<file path="config.mk">
export PLATFORM = ihp-sg13g2
export DESIGN_NAME = paint_scheduler
export DESIGN_NICKNAME = d
export VERILOG_FILES = /design/src/rtl/tetris_pkg.sv /design/src/rtl/rr_arbiter.sv /design/src/rtl/paint_scheduler.sv
export SDC_FILE = /design/constraint.sdc
export NUM_CORES = 1
export LEC_CHECK = 0
export BUFFER_PORTS_ARGS = -buffer_cell sg13g2_buf_2
export CORE_UTILIZATION = 50
export CTS_BUF_LIST = sg13g2_buf_2 sg13g2_buf_4 sg13g2_buf_8
export DETAILED_ROUTE_END_ITERATION = 7
export GPL_TIMING_DRIVEN = 0
export PLACE_DENSITY = 0.77
export SLEW_MARGIN = 20
export SYNTH_ARGS = -nofsm -noshare
export SYNTH_HDL_FRONTEND = slang
export SYNTH_HIERARCHICAL = 1
export SYNTH_SLANG_ARGS = --single-unit
export TNS_END_PERCENT = 10
</file>
<file path="constraint.sdc">
create_clock -name CLOCK_50 -period 5.55 [get_ports CLOCK_50]
set_input_delay 0.8325 -clock CLOCK_50 [delete_from_list [all_inputs] [get_ports CLOCK_50]]
set_output_delay 0.8325 -clock CLOCK_50 [all_outputs]
set_load 0.01 [all_outputs]
</file>
<file path="src/rtl/tetris_pkg.sv">
`default_nettype none
// ----------------------------------------------------------------------------
// tetris_pkg - board geometry, 3:3:3 colours and paint scheduler state encoding
// Rev 1.0
// ----------------------------------------------------------------------------
package tetris_pkg;

    localparam int COLS   = 10;
    localparam int ROWS   = 20;
    localparam int CELL_W = 64;
    localparam int CELL_H = 24;

    localparam logic [8:0] COLOR_BLACK = 9'h000;
    localparam logic [8:0] COLOR_WHITE = 9'h1FF;
    localparam logic [8:0] BG_COLOR    = COLOR_BLACK;

    typedef enum logic [1:0] {
        ST_IDLE  = 2'd0,
        ST_ISSUE = 2'd1,
        ST_WAIT  = 2'd2
    } state_t;

    // Products are truncated to the painter's origin widths.
    function automatic logic [9:0] cell_px_x(input logic [3:0] x, input int cw);
        return 10'(int'(x) * cw);
    endfunction

    function automatic logic [8:0] cell_px_y(input logic [4:0] y, input int ch);
        return 9'(int'(y) * ch);
    endfunction

endpackage
`default_nettype wire

</file>
<file path="src/rtl/rr_arbiter.sv">
`default_nettype none
// ----------------------------------------------------------------------------
// rr_arbiter - combinational round-robin pick, searching from last_grant+1
// Rev 1.0
// ----------------------------------------------------------------------------
module rr_arbiter #(
    parameter int NREQ = 4,
    parameter int IW   = (NREQ > 1) ? $clog2(NREQ) : 1
) (
    input  logic [NREQ-1:0] req_i,
    input  logic [IW-1:0]   last_grant_i,
    output logic [NREQ-1:0] grant_o,
    output logic [IW-1:0]   grant_idx_o,
    output logic            any_o
);

    always_comb begin
        int idx;
        idx         = 0;
        grant_o     = '0;
        grant_idx_o = '0;
        any_o       = 1'b0;
        for (int k = 1; k <= NREQ; k++) begin
            idx = (int'(last_grant_i) + k) % NREQ;
            if (!any_o && req_i[IW'(idx)]) begin
                grant_o[IW'(idx)] = 1'b1;
                grant_idx_o       = IW'(idx);
                any_o             = 1'b1;
            end
        end
    end

endmodule
`default_nettype wire

</file>
<file path="src/rtl/paint_scheduler.sv">
`default_nettype none
// ----------------------------------------------------------------------------
// paint_scheduler - shares the box painter between cell-draw requesters and
//                   the full-board clear sweep
// Rev 1.0
// ----------------------------------------------------------------------------
module paint_scheduler #(
    parameter int         NREQ        = 4,
    parameter int         COLS        = tetris_pkg::COLS,
    parameter int         ROWS        = tetris_pkg::ROWS,
    parameter int         CELL_W      = tetris_pkg::CELL_W,
    parameter int         CELL_H      = tetris_pkg::CELL_H,
    parameter logic [8:0] BG_COLOR    = tetris_pkg::BG_COLOR,
    parameter int         TIMEOUT_CYC = 4096
) (
    input  logic              CLOCK_50,
    input  logic              resetn,
    input  logic [NREQ-1:0]   req,
    input  logic [4*NREQ-1:0] req_x,
    input  logic [5*NREQ-1:0] req_y,
    input  logic [9*NREQ-1:0] req_color,
    output logic [NREQ-1:0]   ack,
    input  logic              clear_req,
    output logic              clear_busy,
    output logic              p_start,
    output logic [9:0]        p_x0,
    output logic [8:0]        p_y0,
    output logic [8:0]        p_color,
    input  logic              p_busy,
    input  logic              p_done,
    output logic              err_timeout,
    output logic              err_range
);
    import tetris_pkg::*;

    localparam int IW = (NREQ > 1) ? $clog2(NREQ) : 1;
    localparam int TW = $clog2(TIMEOUT_CYC + 1);

    state_t            state_q, state_d;
    logic [NREQ-1:0]   ack_q, ack_d;
    logic              p_start_q, p_start_d;
    logic [9:0]        p_x0_q, p_x0_d;
    logic [8:0]        p_y0_q, p_y0_d;
    logic [8:0]        p_color_q, p_color_d;
    logic              op_clr_q, op_clr_d;
    logic [IW-1:0]     grant_q, grant_d;
    logic [IW-1:0]     last_grant_q, last_grant_d;
    logic              clr_pend_q, clr_pend_d;
    logic [3:0]        clr_x_q, clr_x_d;
    logic [4:0]        clr_y_q, clr_y_d;
    logic [TW-1:0]     to_cnt_q, to_cnt_d;
    logic              err_timeout_q, err_timeout_d;
    logic              err_range_q, err_range_d;

    logic [NREQ-1:0]   arb_grant;
    logic [IW-1:0]     arb_idx;
    logic              arb_any;
    logic [3:0]        x_arr [NREQ];
    logic [4:0]        y_arr [NREQ];
    logic [8:0]        c_arr [NREQ];
    logic [3:0]        win_x;
    logic [4:0]        win_y;
    logic [8:0]        win_color;

    genvar gi;
    generate
        for (gi = 0; gi < NREQ; gi++) begin : g_unpack
            assign x_arr[gi] = req_x[4*gi +: 4];
            assign y_arr[gi] = req_y[5*gi +: 5];
            assign c_arr[gi] = req_color[9*gi +: 9];
        end
    endgenerate

    assign win_x     = x_arr[arb_idx];
    assign win_y     = y_arr[arb_idx];
    assign win_color = c_arr[arb_idx];

    // A requester is masked while its ack is high so it may drop req a cycle late.
    rr_arbiter #(.NREQ(NREQ), .IW(IW)) u_arb (
        .req_i        (req & ~ack_q),
        .last_grant_i (last_grant_q),
        .grant_o      (arb_grant),
        .grant_idx_o  (arb_idx),
        .any_o        (arb_any)
    );

    always_comb begin
        state_d       = state_q;
        ack_d         = '0;
        p_start_d     = 1'b0;
        p_x0_d        = p_x0_q;
        p_y0_d        = p_y0_q;
        p_color_d     = p_color_q;
        op_clr_d      = op_clr_q;
        grant_d       = grant_q;
        last_grant_d  = last_grant_q;
        clr_pend_d    = clr_pend_q;
        clr_x_d       = clr_x_q;
        clr_y_d       = clr_y_q;
        to_cnt_d      = to_cnt_q;
        err_timeout_d = err_timeout_q;
        err_range_d   = err_range_q;

        case (state_q)
            ST_IDLE: begin
                if (clr_pend_q && !p_busy) begin
                    op_clr_d  = 1'b1;
                    p_x0_d    = cell_px_x(clr_x_q, CELL_W);
                    p_y0_d    = cell_px_y(clr_y_q, CELL_H);
                    p_color_d = BG_COLOR;
                    p_start_d = 1'b1;
                    state_d   = ST_ISSUE;
                end else if (arb_any && !p_busy) begin
                    if (int'(win_x) >= COLS || int'(win_y) >= ROWS) begin
                        ack_d        = arb_grant;
                        err_range_d  = 1'b1;
                        last_grant_d = arb_idx;
                    end else begin
                        op_clr_d  = 1'b0;
                        grant_d   = arb_idx;
                        p_x0_d    = cell_px_x(win_x, CELL_W);
                        p_y0_d    = cell_px_y(win_y, CELL_H);
                        p_color_d = win_color;
                        p_start_d = 1'b1;
                        state_d   = ST_ISSUE;
                    end
                end
            end
            ST_ISSUE: begin
                to_cnt_d = '0;
                state_d  = ST_WAIT;
            end
            ST_WAIT: begin
                // A timed-out op is retired exactly like a completed one.
                if (p_done || int'(to_cnt_q) == TIMEOUT_CYC - 1) begin
                    if (!p_done) begin
                        err_timeout_d = 1'b1;
                    end
                    state_d = ST_IDLE;
                    if (op_clr_q) begin
                        if (int'(clr_x_q) == COLS - 1) begin
                            clr_x_d = '0;
                            if (int'(clr_y_q) == ROWS - 1) begin
                                clr_y_d    = '0;
                                clr_pend_d = 1'b0;
                            end else begin
                                clr_y_d = clr_y_q + 5'd1;
                            end
                        end else begin
                            clr_x_d = clr_x_q + 4'd1;
                        end
                    end else begin
                        ack_d[grant_q] = 1'b1;
                        last_grant_d   = grant_q;
                    end
                end else begin
                    to_cnt_d = to_cnt_q + TW'(1);
                end
            end
            default: state_d = ST_IDLE;
        endcase

        // Pending flag already covers a running sweep, so repeats are absorbed.
        if (clear_req) begin
            clr_pend_d = 1'b1;
        end
    end

    always_ff @(posedge CLOCK_50) begin
        if (!resetn) begin
            state_q       <= ST_IDLE;
            ack_q         <= '0;
            p_start_q     <= 1'b0;
            p_x0_q        <= '0;
            p_y0_q        <= '0;
            p_color_q     <= '0;
            op_clr_q      <= 1'b0;
            grant_q       <= '0;
            last_grant_q  <= '0;
            clr_pend_q    <= 1'b1;
            clr_x_q       <= '0;
            clr_y_q       <= '0;
            to_cnt_q      <= '0;
            err_timeout_q <= 1'b0;
            err_range_q   <= 1'b0;
        end else begin
            state_q       <= state_d;
            ack_q         <= ack_d;
            p_start_q     <= p_start_d;
            p_x0_q        <= p_x0_d;
            p_y0_q        <= p_y0_d;
            p_color_q     <= p_color_d;
            op_clr_q      <= op_clr_d;
            grant_q       <= grant_d;
            last_grant_q  <= last_grant_d;
            clr_pend_q    <= clr_pend_d;
            clr_x_q       <= clr_x_d;
            clr_y_q       <= clr_y_d;
            to_cnt_q      <= to_cnt_d;
            err_timeout_q <= err_timeout_d;
            err_range_q   <= err_range_d;
        end
    end

    assign ack         = ack_q;
    assign clear_busy  = clr_pend_q;
    assign p_start     = p_start_q;
    assign p_x0        = p_x0_q;
    assign p_y0        = p_y0_q;
    assign p_color     = p_color_q;
    assign err_timeout = err_timeout_q;
    assign err_range   = err_range_q;

endmodule
`default_nettype wire

</file>
<file path="ihp-sg13g2_excerpts/config.mk">
# Excerpt of ihp-sg13g2/config.mk
# The design's config.mk overrides what is set with ?=.
export DONT_USE_CELLS += \
sg13g2_lgcp_1 \
sg13g2_sighold \
sg13g2_slgcp_1 \
sg13g2_dfrbp_2
export MIN_ROUTING_LAYER    ?= Metal2
export MAX_ROUTING_LAYER    ?= Metal5
</file>
<file path="ihp-sg13g2_excerpts/tech.lef">
# Excerpt of ihp-sg13g2/lef/sg13g2_tech.lef
LAYER Metal2
  TYPE ROUTING ;
  DIRECTION VERTICAL ;
  PITCH 0.48 ;
  WIDTH 0.20 ;
END Metal2
LAYER Metal3
  TYPE ROUTING ;
  DIRECTION HORIZONTAL ;
  PITCH 0.42 ;
  WIDTH 0.20 ;
END Metal3
LAYER Metal4
  TYPE ROUTING ;
  DIRECTION VERTICAL ;
  PITCH 0.48 ;
  WIDTH 0.20 ;
END Metal4
LAYER Metal5
  TYPE ROUTING ;
  DIRECTION HORIZONTAL ;
  PITCH 0.42 ;
  WIDTH 0.20 ;
END Metal5
# Excerpt of ihp-sg13g2/lef/sg13g2_stdcell.lef
SITE CoreSite
  CLASS CORE ;
  SIZE 0.48 BY 3.78 ;
END CoreSite
</file>
<file path="ihp-sg13g2_excerpts/setRC.tcl">
# Excerpt of ihp-sg13g2/setRC.tcl
# kohm/um and pF/um, for estimates until the routed wires are extracted.
set_layer_rc -layer Metal2 -resistance 2.53519E-03 -capacitance 1.69121E-04
set_layer_rc -layer Metal3 -resistance 1.54329E-03 -capacitance 1.82832E-04
set_layer_rc -layer Metal4 -resistance 6.31424E-04 -capacitance 1.66454E-04
set_layer_rc -layer Metal5 -resistance 6.84051E-04 -capacitance 8.57431E-05
set_wire_rc -signal -resistance 2.07259E-03 -capacitance 1.73072E-04
set_wire_rc -clock -resistance 2.48603E-03 -capacitance 1.44812E-04
</file>
<file path="ihp-sg13g2_excerpts/cells.lib">
/* Parts of the Liberty data used for synthesis and timing (excerpt, values as in the source).
   Cells: for some kinds of gate, the type with the most total area after synthesis. Some cells of
   the worst setup path after synthesis are included. Some of that path's arcs have their delay
   table, with only the index points near the path's slews and loads. Of an arc's conditions, only
   those that set its delay on the path are kept. Other cells, attributes and tables are omitted. */
/* ihp-sg13g2/lib/sg13g2_stdcell_typ_1p20V_25C.lib */
library (sg13g2_stdcell_typ_1p20V_25C) {
  delay_model : table_lookup;
  capacitive_load_unit (1,pf);
  leakage_power_unit : "1pW";
  time_unit : "1ns";
  voltage_unit : "1V";
  input_threshold_pct_fall : 50;
  input_threshold_pct_rise : 50;
  nom_temperature : 25;
  nom_voltage : 1.2;
  output_threshold_pct_fall : 50;
  output_threshold_pct_rise : 50;
  slew_lower_threshold_pct_fall : 20;
  slew_lower_threshold_pct_rise : 20;
  slew_upper_threshold_pct_fall : 80;
  slew_upper_threshold_pct_rise : 80;
  operating_conditions (sg13g2_stdcell_typ_1p20V_25C) {
    process : 1;
    temperature : 25;
    voltage : 1.2;
  }
  lu_table_template (TIMING_DELAY_7x7ds1) {
    variable_1 : input_net_transition;
    variable_2 : total_output_net_capacitance;
  }
  cell (sg13g2_a21oi_1) {
    area : 9.072;
    cell_leakage_power : 114.477;
    pin (Y) {
      direction : "output";
      function : "!((A1*A2)+B1)";
    }
    pin (A1) {
      direction : "input";
      capacitance : 0.00301392;
    }
    pin (A2) {
      direction : "input";
      capacitance : 0.00304949;
    }
    pin (B1) {
      direction : "input";
      capacitance : 0.00287829;
    }
  }
  cell (sg13g2_a22oi_1) {
    area : 10.8486;
    pin (Y) {
      direction : "output";
      function : "!((A1*A2)+(B1*B2))";
      timing () {
        related_pin : "B1";
        timing_sense : negative_unate;
        timing_type : combinational;
        when : "(A1 * !A2)";
        cell_fall (TIMING_DELAY_7x7ds1) {
          index_1 ("0.0186, 0.0966");
          index_2 ("0.001, 0.0234, 0.039");
          values ( \
            "0.0392895, 0.132523, 0.196442", \
            "0.0650739, 0.169775, 0.234439" \
          );
        }
      }
    }
    pin (A1) {
      direction : "input";
      capacitance : 0.00310361;
    }
    pin (A2) {
      direction : "input";
      capacitance : 0.00309569;
    }
    pin (B1) {
      direction : "input";
      capacitance : 0.00303787;
    }
    pin (B2) {
      direction : "input";
      capacitance : 0.00301539;
    }
  }
  cell (sg13g2_buf_8) {
    area : 23.5872;
    pin (X) {
      direction : "output";
      function : "A";
      timing () {
        related_pin : "A";
        timing_sense : positive_unate;
        timing_type : combinational;
        cell_fall (TIMING_DELAY_7x7ds1) {
          index_1 ("0.0186, 0.0966, 0.174");
          index_2 ("0.001, 0.1872, 0.312");
          values ( \
            "0.0630408, 0.128584, 0.164302", \
            "0.100198, 0.166951, 0.202729", \
            "0.124937, 0.193854, 0.229647" \
          );
        }
      }
    }
    pin (A) {
      direction : "input";
      capacitance : 0.00856578;
    }
  }
  cell (sg13g2_dfrbpq_1) {
    area : 48.9888;
    cell_leakage_power : 510.516;
    pin (Q) {
      direction : "output";
      function : "IQ";
    }
    pin (CLK) {
      direction : "input";
      capacitance : 0.00276968;
    }
    pin (D) {
      direction : "input";
      capacitance : 0.00141962;
    }
    pin (RESET_B) {
      direction : "input";
      capacitance : 0.00508666;
    }
    ff (IQ,IQN) {
      clear : "RESET_B'";
      clocked_on : "CLK";
      next_state : "D";
    }
  }
  cell (sg13g2_mux4_1) {
    area : 38.1024;
    cell_leakage_power : 464.975;
    pin (X) {
      direction : "output";
      function : "(A0*(!S0*!S1))+(A1*(S0*!S1))+(A2*(!S0*S1))+(A3*(S0*S1))";
      timing () {
        related_pin : "S0";
        timing_sense : negative_unate;
        timing_type : combinational;
        when : "(A2 * !A3 * S1)";
        cell_fall (TIMING_DELAY_7x7ds1) {
          index_1 ("0.0186, 0.0966");
          index_2 ("0.001, 0.0234, 0.039");
          values ( \
            "0.194835, 0.275779, 0.316005", \
            "0.234428, 0.315231, 0.355565" \
          );
        }
      }
    }
    pin (A0) {
      direction : "input";
      capacitance : 0.0027824;
    }
    pin (A1) {
      direction : "input";
      capacitance : 0.00275974;
    }
    pin (A2) {
      direction : "input";
      capacitance : 0.00278105;
    }
    pin (A3) {
      direction : "input";
      capacitance : 0.00284281;
    }
    pin (S0) {
      direction : "input";
      capacitance : 0.00824878;
    }
    pin (S1) {
      direction : "input";
      capacitance : 0.00501805;
    }
  }
  cell (sg13g2_nand2_1) {
    area : 7.2576;
    cell_leakage_power : 81.2456;
    pin (Y) {
      direction : "output";
      function : "!(A*B)";
    }
    pin (A) {
      direction : "input";
      capacitance : 0.00288593;
    }
    pin (B) {
      direction : "input";
      capacitance : 0.00297812;
    }
  }
  cell (sg13g2_nand3_1) {
    area : 9.072;
    pin (Y) {
      direction : "output";
      function : "!(A*B*C)";
      timing () {
        related_pin : "A";
        timing_sense : negative_unate;
        timing_type : combinational;
        cell_fall (TIMING_DELAY_7x7ds1) {
          index_1 ("0.0186, 0.0966, 0.174, 0.3294");
          index_2 ("0.001, 0.0234");
          values ( \
            "0.0439296, 0.180243", \
            "0.0694206, 0.217081", \
            "0.0856332, 0.252329", \
            "0.108146, 0.311207" \
          );
        }
      }
    }
    pin (A) {
      direction : "input";
      capacitance : 0.00287977;
    }
    pin (B) {
      direction : "input";
      capacitance : 0.00300949;
    }
    pin (C) {
      direction : "input";
      capacitance : 0.00297917;
    }
  }
  cell (sg13g2_nor2b_2) {
    area : 12.7008;
    pin (Y) {
      direction : "output";
      function : "!(A+!B_N)";
      timing () {
        related_pin : "B_N";
        timing_sense : positive_unate;
        timing_type : combinational;
        cell_fall (TIMING_DELAY_7x7ds1) {
          index_1 ("0.0186, 0.0966, 0.174, 0.3294");
          index_2 ("0.001, 0.0468");
          values ( \
            "0.0700496, 0.129777", \
            "0.10684, 0.167617", \
            "0.131482, 0.193655", \
            "0.167015, 0.232196" \
          );
        }
      }
    }
    pin (A) {
      direction : "input";
      capacitance : 0.00567165;
    }
    pin (B_N) {
      direction : "input";
      capacitance : 0.00268047;
    }
  }
  cell (sg13g2_o21ai_1) {
    area : 9.072;
    cell_leakage_power : 126.64;
    pin (Y) {
      direction : "output";
      function : "!((A1+A2)*B1)";
      timing () {
        related_pin : "A2";
        timing_sense : negative_unate;
        timing_type : combinational;
        cell_rise (TIMING_DELAY_7x7ds1) {
          index_1 ("0.0186, 0.0966");
          index_2 ("0.001, 0.0234, 0.039");
          values ( \
            "0.0584838, 0.216364, 0.323736", \
            "0.0878974, 0.251992, 0.359716" \
          );
        }
      }
    }
    pin (A1) {
      direction : "input";
      capacitance : 0.00337155;
    }
    pin (A2) {
      direction : "input";
      capacitance : 0.0033406;
    }
    pin (B1) {
      direction : "input";
      capacitance : 0.00320963;
    }
  }
}
</file>
Use of the excerpt's cells after synthesis
{"cell_type": "dfrbpq_1", "count": 56, "area_um2": 2743.4}
{"cell_type": "mux4_1", "count": 18, "area_um2": 685.8}
{"cell_type": "o21ai_1", "count": 43, "area_um2": 390.1}
{"cell_type": "nand2_1", "count": 49, "area_um2": 355.6}
{"cell_type": "a21oi_1", "count": 35, "area_um2": 317.5}
{"cell_type": "nand3_1", "count": 22, "area_um2": 199.6}
{"cell_type": "buf_8", "count": 6, "area_um2": 141.5}
{"cell_type": "a22oi_1", "count": 8, "area_um2": 86.8}
{"cell_type": "nor2b_2", "count": 1, "area_um2": 12.7}
{"cell_type": "other types (27)", "count": 208, "area_um2": 2033.9}
{"cell_type": "all cells", "count": 446, "area_um2": 6967.0}

Worst setup path after synthesis, arc by arc
Ideal clock, no wire load.
{"block": "synth_path_start", "path_type": "input-to-reg", "port_arrival_ns": 0.8325}
{"cell_type": "nor2b_1", "pins": "B_N -> Y", "edges": "rise -> rise", "input_slew_ns": 0.0000, "load_pF": 0.0234, "cell_delay_ns": 0.1949, "t_out_ns": 1.0274}
{"cell_type": "or2_1", "pins": "A -> X", "edges": "rise -> rise", "input_slew_ns": 0.2083, "load_pF": 0.0032, "cell_delay_ns": 0.1317, "t_out_ns": 1.1592}
{"cell_type": "a22oi_1", "pins": "B1 -> Y", "edges": "rise -> fall", "input_slew_ns": 0.0307, "load_pF": 0.0032, "cell_delay_ns": 0.0524, "t_out_ns": 1.2116}
{"cell_type": "o21ai_1", "pins": "A2 -> Y", "edges": "fall -> rise", "input_slew_ns": 0.0678, "load_pF": 0.0272, "cell_delay_ns": 0.2648, "t_out_ns": 1.4764}
{"cell_type": "buf_16", "pins": "A -> X", "edges": "rise -> rise", "input_slew_ns": 0.2979, "load_pF": 0.0908, "cell_delay_ns": 0.1657, "t_out_ns": 1.6421}
{"cell_type": "mux4_1", "pins": "S0 -> X", "edges": "rise -> fall", "input_slew_ns": 0.0478, "load_pF": 0.0218, "cell_delay_ns": 0.2849, "t_out_ns": 1.9270}
{"cell_type": "o21ai_1", "pins": "A2 -> Y", "edges": "fall -> rise", "input_slew_ns": 0.0960, "load_pF": 0.0090, "cell_delay_ns": 0.1464, "t_out_ns": 2.0734}
{"cell_type": "nand3_1", "pins": "A -> Y", "edges": "rise -> fall", "input_slew_ns": 0.1319, "load_pF": 0.0112, "cell_delay_ns": 0.1477, "t_out_ns": 2.2211}
{"cell_type": "nor2b_2", "pins": "B_N -> Y", "edges": "fall -> fall", "input_slew_ns": 0.1291, "load_pF": 0.0120, "cell_delay_ns": 0.1319, "t_out_ns": 2.3530}
{"cell_type": "buf_8", "pins": "A -> X", "edges": "fall -> fall", "input_slew_ns": 0.0446, "load_pF": 0.0323, "cell_delay_ns": 0.0865, "t_out_ns": 2.4395}
{"cell_type": "a21oi_2", "pins": "B1 -> Y", "edges": "fall -> rise", "input_slew_ns": 0.0284, "load_pF": 0.0031, "cell_delay_ns": 0.0498, "t_out_ns": 2.4893}
{"cell_type": "a21oi_1", "pins": "A2 -> Y", "edges": "rise -> fall", "input_slew_ns": 0.0425, "load_pF": 0.0014, "cell_delay_ns": 0.0544, "t_out_ns": 2.5437}
{"block": "synth_capture", "arrival_ns": 2.5437, "required_time_ns": 5.4278, "setup_slack_ns": 2.8841}

==> impl_results.md <==
* Diode count at 0
* CTS root buffer: buf_4
* Post-CTS resize count at 0
* Final global-route overflow total at 0
* Largest net degree at the start of global routing at 9
* Sequential share of power at 62.9%
* Row Count at 30
* Layout Skew at 0.0105 ns
* DR WL Metal3 at 6.24 mm
* DRC at 0
* Total Power Consumption at 912 uW
* Net Sw Frac at 20.8%
* Post-CTS setup buffers at 0
* Later-pin clock latency in the skew report at 0.24 ns
* MaxCap Viol Count at 0
* First-pass GRT wire length at 25.1 mm
* Count of distinct cell types in the synthesized netlist at 36
* WP data required at 5.66 ns
* Top delay family on crit path: simple AND/OR/NAND/NOR gates
* Worst setup path startpoint: req[3]
* Worst reg2reg path endpoint: p_color[7]
* CTS tree: built
* Max-fanout violation count at 0
* Max VDD drop at 2.07 mV
* Crit Path Max Fanout at 8
* Sequential area share after synthesis at 39.4%
* CP Class: input pin to flip-flop
* Pleak at 0.331 uW
* Final setup vio count at 0
* Final period utilization at 61.7%
* Result of the run: completed
* Least-Margin Pin Slew at 0.401 ns
* Routed wire length at 16.2 mm
* CTS H-Tree Depth at 3
* CP Launch Type: input pin
* First-pass DRT Iterations at 4
* WP buf/inv at 5
* Area Overhead vs Synth at 24.6%
* Post-CTS Hold Buffers at 0
* Power share of the clock group at 16.1%
* Ys flop type: dfrbpq_1
* P_int at 723 uW
* Slew headroom at 84.0%
* CTS Buf Count at 9
* Vias in the first global route at 3698
* Initial Utilization at 52.2%
* R2R cell count at 14
* Psw at 190 uW
* Die H at 153 um
* Full die area at 23400 sq um
* Num ports at 117
* Setup tns final at 0 ns
* Hpwl dp at 13.5 mm
* Cells after synthesis at 446
* GP Congestion at 0.566
* Layout net count at 730
* Clock Tree Buf Depth at 2
* Critical Path Max Stage Delay at 0.41 ns
* Part of the power in combinational logic at 21.0%
* Syn Std Cell Area at 6970 sq um
* Final worst setup slack at 2.12 ns
* Worst-path clk slew at 0.06 ns
* RSZ-0062 raised after global routing: false
* Fmax at 0.292 GHz
* Worst R2R Start: ack[3]
* Slowest-stage cell, CP: mux4_1
* Routed via count at 3702
* Iter 0 DRT Violations at 225
* Flip-flop and latch count after synthesis at 56
* Crit-path cells: buf_2, nor2b_1, or2_1, a22oi_1, o21ai_1, buf_16, buf_1, mux4_1, o21ai_1, nand3_1, nand2b_2, buf_8, buf_1, nand3_1, a21oi_1
* Stages on worst setup path at 15
* WL per Instance at 25.0 um
* Tap Cells at 0
* Layout Cells excl Fill at 647
* Crit path arrival time at 3.53 ns
* Top Layer Used: Metal4
* PortBufs at 106
* CP endpoint kind: flip-flop
* Placed Instances at 638
* Hold WC Path Type: flip-flop to flip-flop
* Clock Sinks at 56
* Metal4 WL at 624 um
* Via/cell ratio at 5.72
* Initial antenna violation count at 0
* Die Span X at 153 um
* Syn avg cell area at 15.6 sq um
* Crit path time final at 3.43 ns
* Metal2 WL at 9.33 mm
* Routed Antenna Nets at 0
* Final Slew Violations at 0
* Fin. Hold Viols at 0
* R2R Setup Slk at 2.62 ns
* Place WS at 1.91 ns
* Warnings from Yosys at 4
* PwrDens at 105 nW/um^2
* GRT Total Usage at 9.34%
* Layout cell share with drive strength beyond 1 at 20.7%
* Crit path to: p_color[7]
* CORE AREA at 13300 sq um
==> worst min path at each step <==
stage                       startpoint            to  slack [ns]  depth (start not counted)
final                      err_timeout   err_timeout        0.29                          2
after global routing        p_color[0]    p_color[0]        0.32                          2
after CTS                  err_timeout   err_timeout        0.30                          2
after detailed placement   err_timeout   err_timeout        0.28                          2
after global placement     err_timeout   err_timeout        0.27                          2
after floorplan           to_cnt_q[12]  to_cnt_q[12]        0.28                          1
==> stage by stage <==
step | utilization (%) | hold WS [ns] | instance area [sq um]
2_1_floorplan | - | 0.277 | 7430
3_3_place_gp | 62.9 | 0.275 | 8390
3_5_place_dp | 64.1 | 0.281 | 8550
4_1_cts | 65.1 | 0.297 | 8680
5_1_grt | 65.1 | 0.316 | 8680
6_report | 65.1 | 0.290 | 8680
==> synthesized netlist by cell type (3+ instances only) <==
| cell | count | share of area [%] |
|---|---|---|
| dfrbpq_1 | 56 | 39 |
| nand2_1 | 49 | 5.1 |
| o21ai_1 | 43 | 5.6 |
| a21oi_1 | 35 | 4.6 |
| nor2_1 | 35 | 3.6 |
| buf_1 | 31 | 3.2 |
| nand3_1 | 22 | 2.9 |
| nor2b_1 | 20 | 2.6 |
| mux4_1 | 18 | 9.8 |
| nor3_1 | 17 | 2.2 |
| inv_1 | 16 | 1.3 |
| mux2_1 | 12 | 3.1 |
| and2_1 | 11 | 1.4 |
| xnor2_1 | 9 | 1.9 |
| a22oi_1 | 8 | 1.2 |
| nand2b_1 | 8 | 1.0 |
| nand4_1 | 7 | 1.1 |
| buf_8 | 6 | 2.0 |
| buf_2 | 5 | 0.65 |
| and3_1 | 4 | 0.73 |
| nor4_1 | 4 | 0.63 |
| or2_1 | 4 | 0.52 |
| buf_4 | 3 | 0.63 |
| or3_1 | 3 | 0.55 |
==> sequential cells by signal, summed over array words and instances, names as in the netlist <==
register      cells
clear_busy        1
last_grant_q      2
p_color           9
op_clr_q          1
err_timeout       1
err_range         1
p_start           1
grant_q           2
ack               4
clr_x_q           4
state_q           2
clr_y_q           5
to_cnt_q         13
p_x0              4
p_y0              6
==> per-layer routing <==
layer / up-vias / global-route usage [%]
Metal1: 1939 / -
Metal2: 1656 / 25.7
Metal3: 107 / 13.0
Metal4: 0 / 0.234
Metal5: - / 0
==> cell usage in the layout (no fill, tap or decap), types with 9 or more instances in the layout <==
master,Yosys,final
buf_2,5,111
mux2_1,12,12
xnor2_1,9,9
nand3_1,22,22
nor3_1,17,17
buf_4,3,12
nor2b_1,20,20
inv_1,16,16
and2_1,11,11
buf_1,31,53
mux4_1,18,18
o21ai_1,43,43
a21oi_1,35,35
nor2_1,35,35
nand2_1,49,49
tiehi,1,56
tielo,2,11
dfrbpq_1,56,56
==> final cells by class <==
class                      instances  area (sq um)
buffer                            46           501
clock buffer                       9           131
fill                             707          4650
inverter                          16          87.1
multi-input combinational        325          3610
sequential                        56          2740
tie                               67           486
timing repair buffer             128          1120
==> kinds of logic (layout without fill, tap and decap cells) <==
logic type	Yosys count	count (layout)	synth area share [%]
compound gates	92	92	12.6
xor+xnor	11	11	2.29
buf+inv	62	199	8.44
flops	56	56	39.4
mux	30	30	13.0
other cells	3	67	0.313
simple gates	192	192	24.0
==> worst reg2reg max path: cells and delay by family, from the launching register on <==
kind	cells	stage delay (ns)
flip-flops	1	0.19
AO/OA/AOI/OAI	4	0.65
AND/OR/NAND/NOR	5	0.82
buffers and inverters	4	0.75
multiplexers	1	0.41
==> power by group through the flow <==
stage | Sequential [uW] | Combinational [uW] | Clock [uW]
after detailed placement | 582 | 189 | 0
after floorplan | 584 | 121 | 0
after CTS | 574 | 190 | 150
final | 574 | 191 | 147
after global placement | 582 | 178 | 0
after global routing | 575 | 208 | 164
No activity file was read; power rests on OpenSTA's default activity.
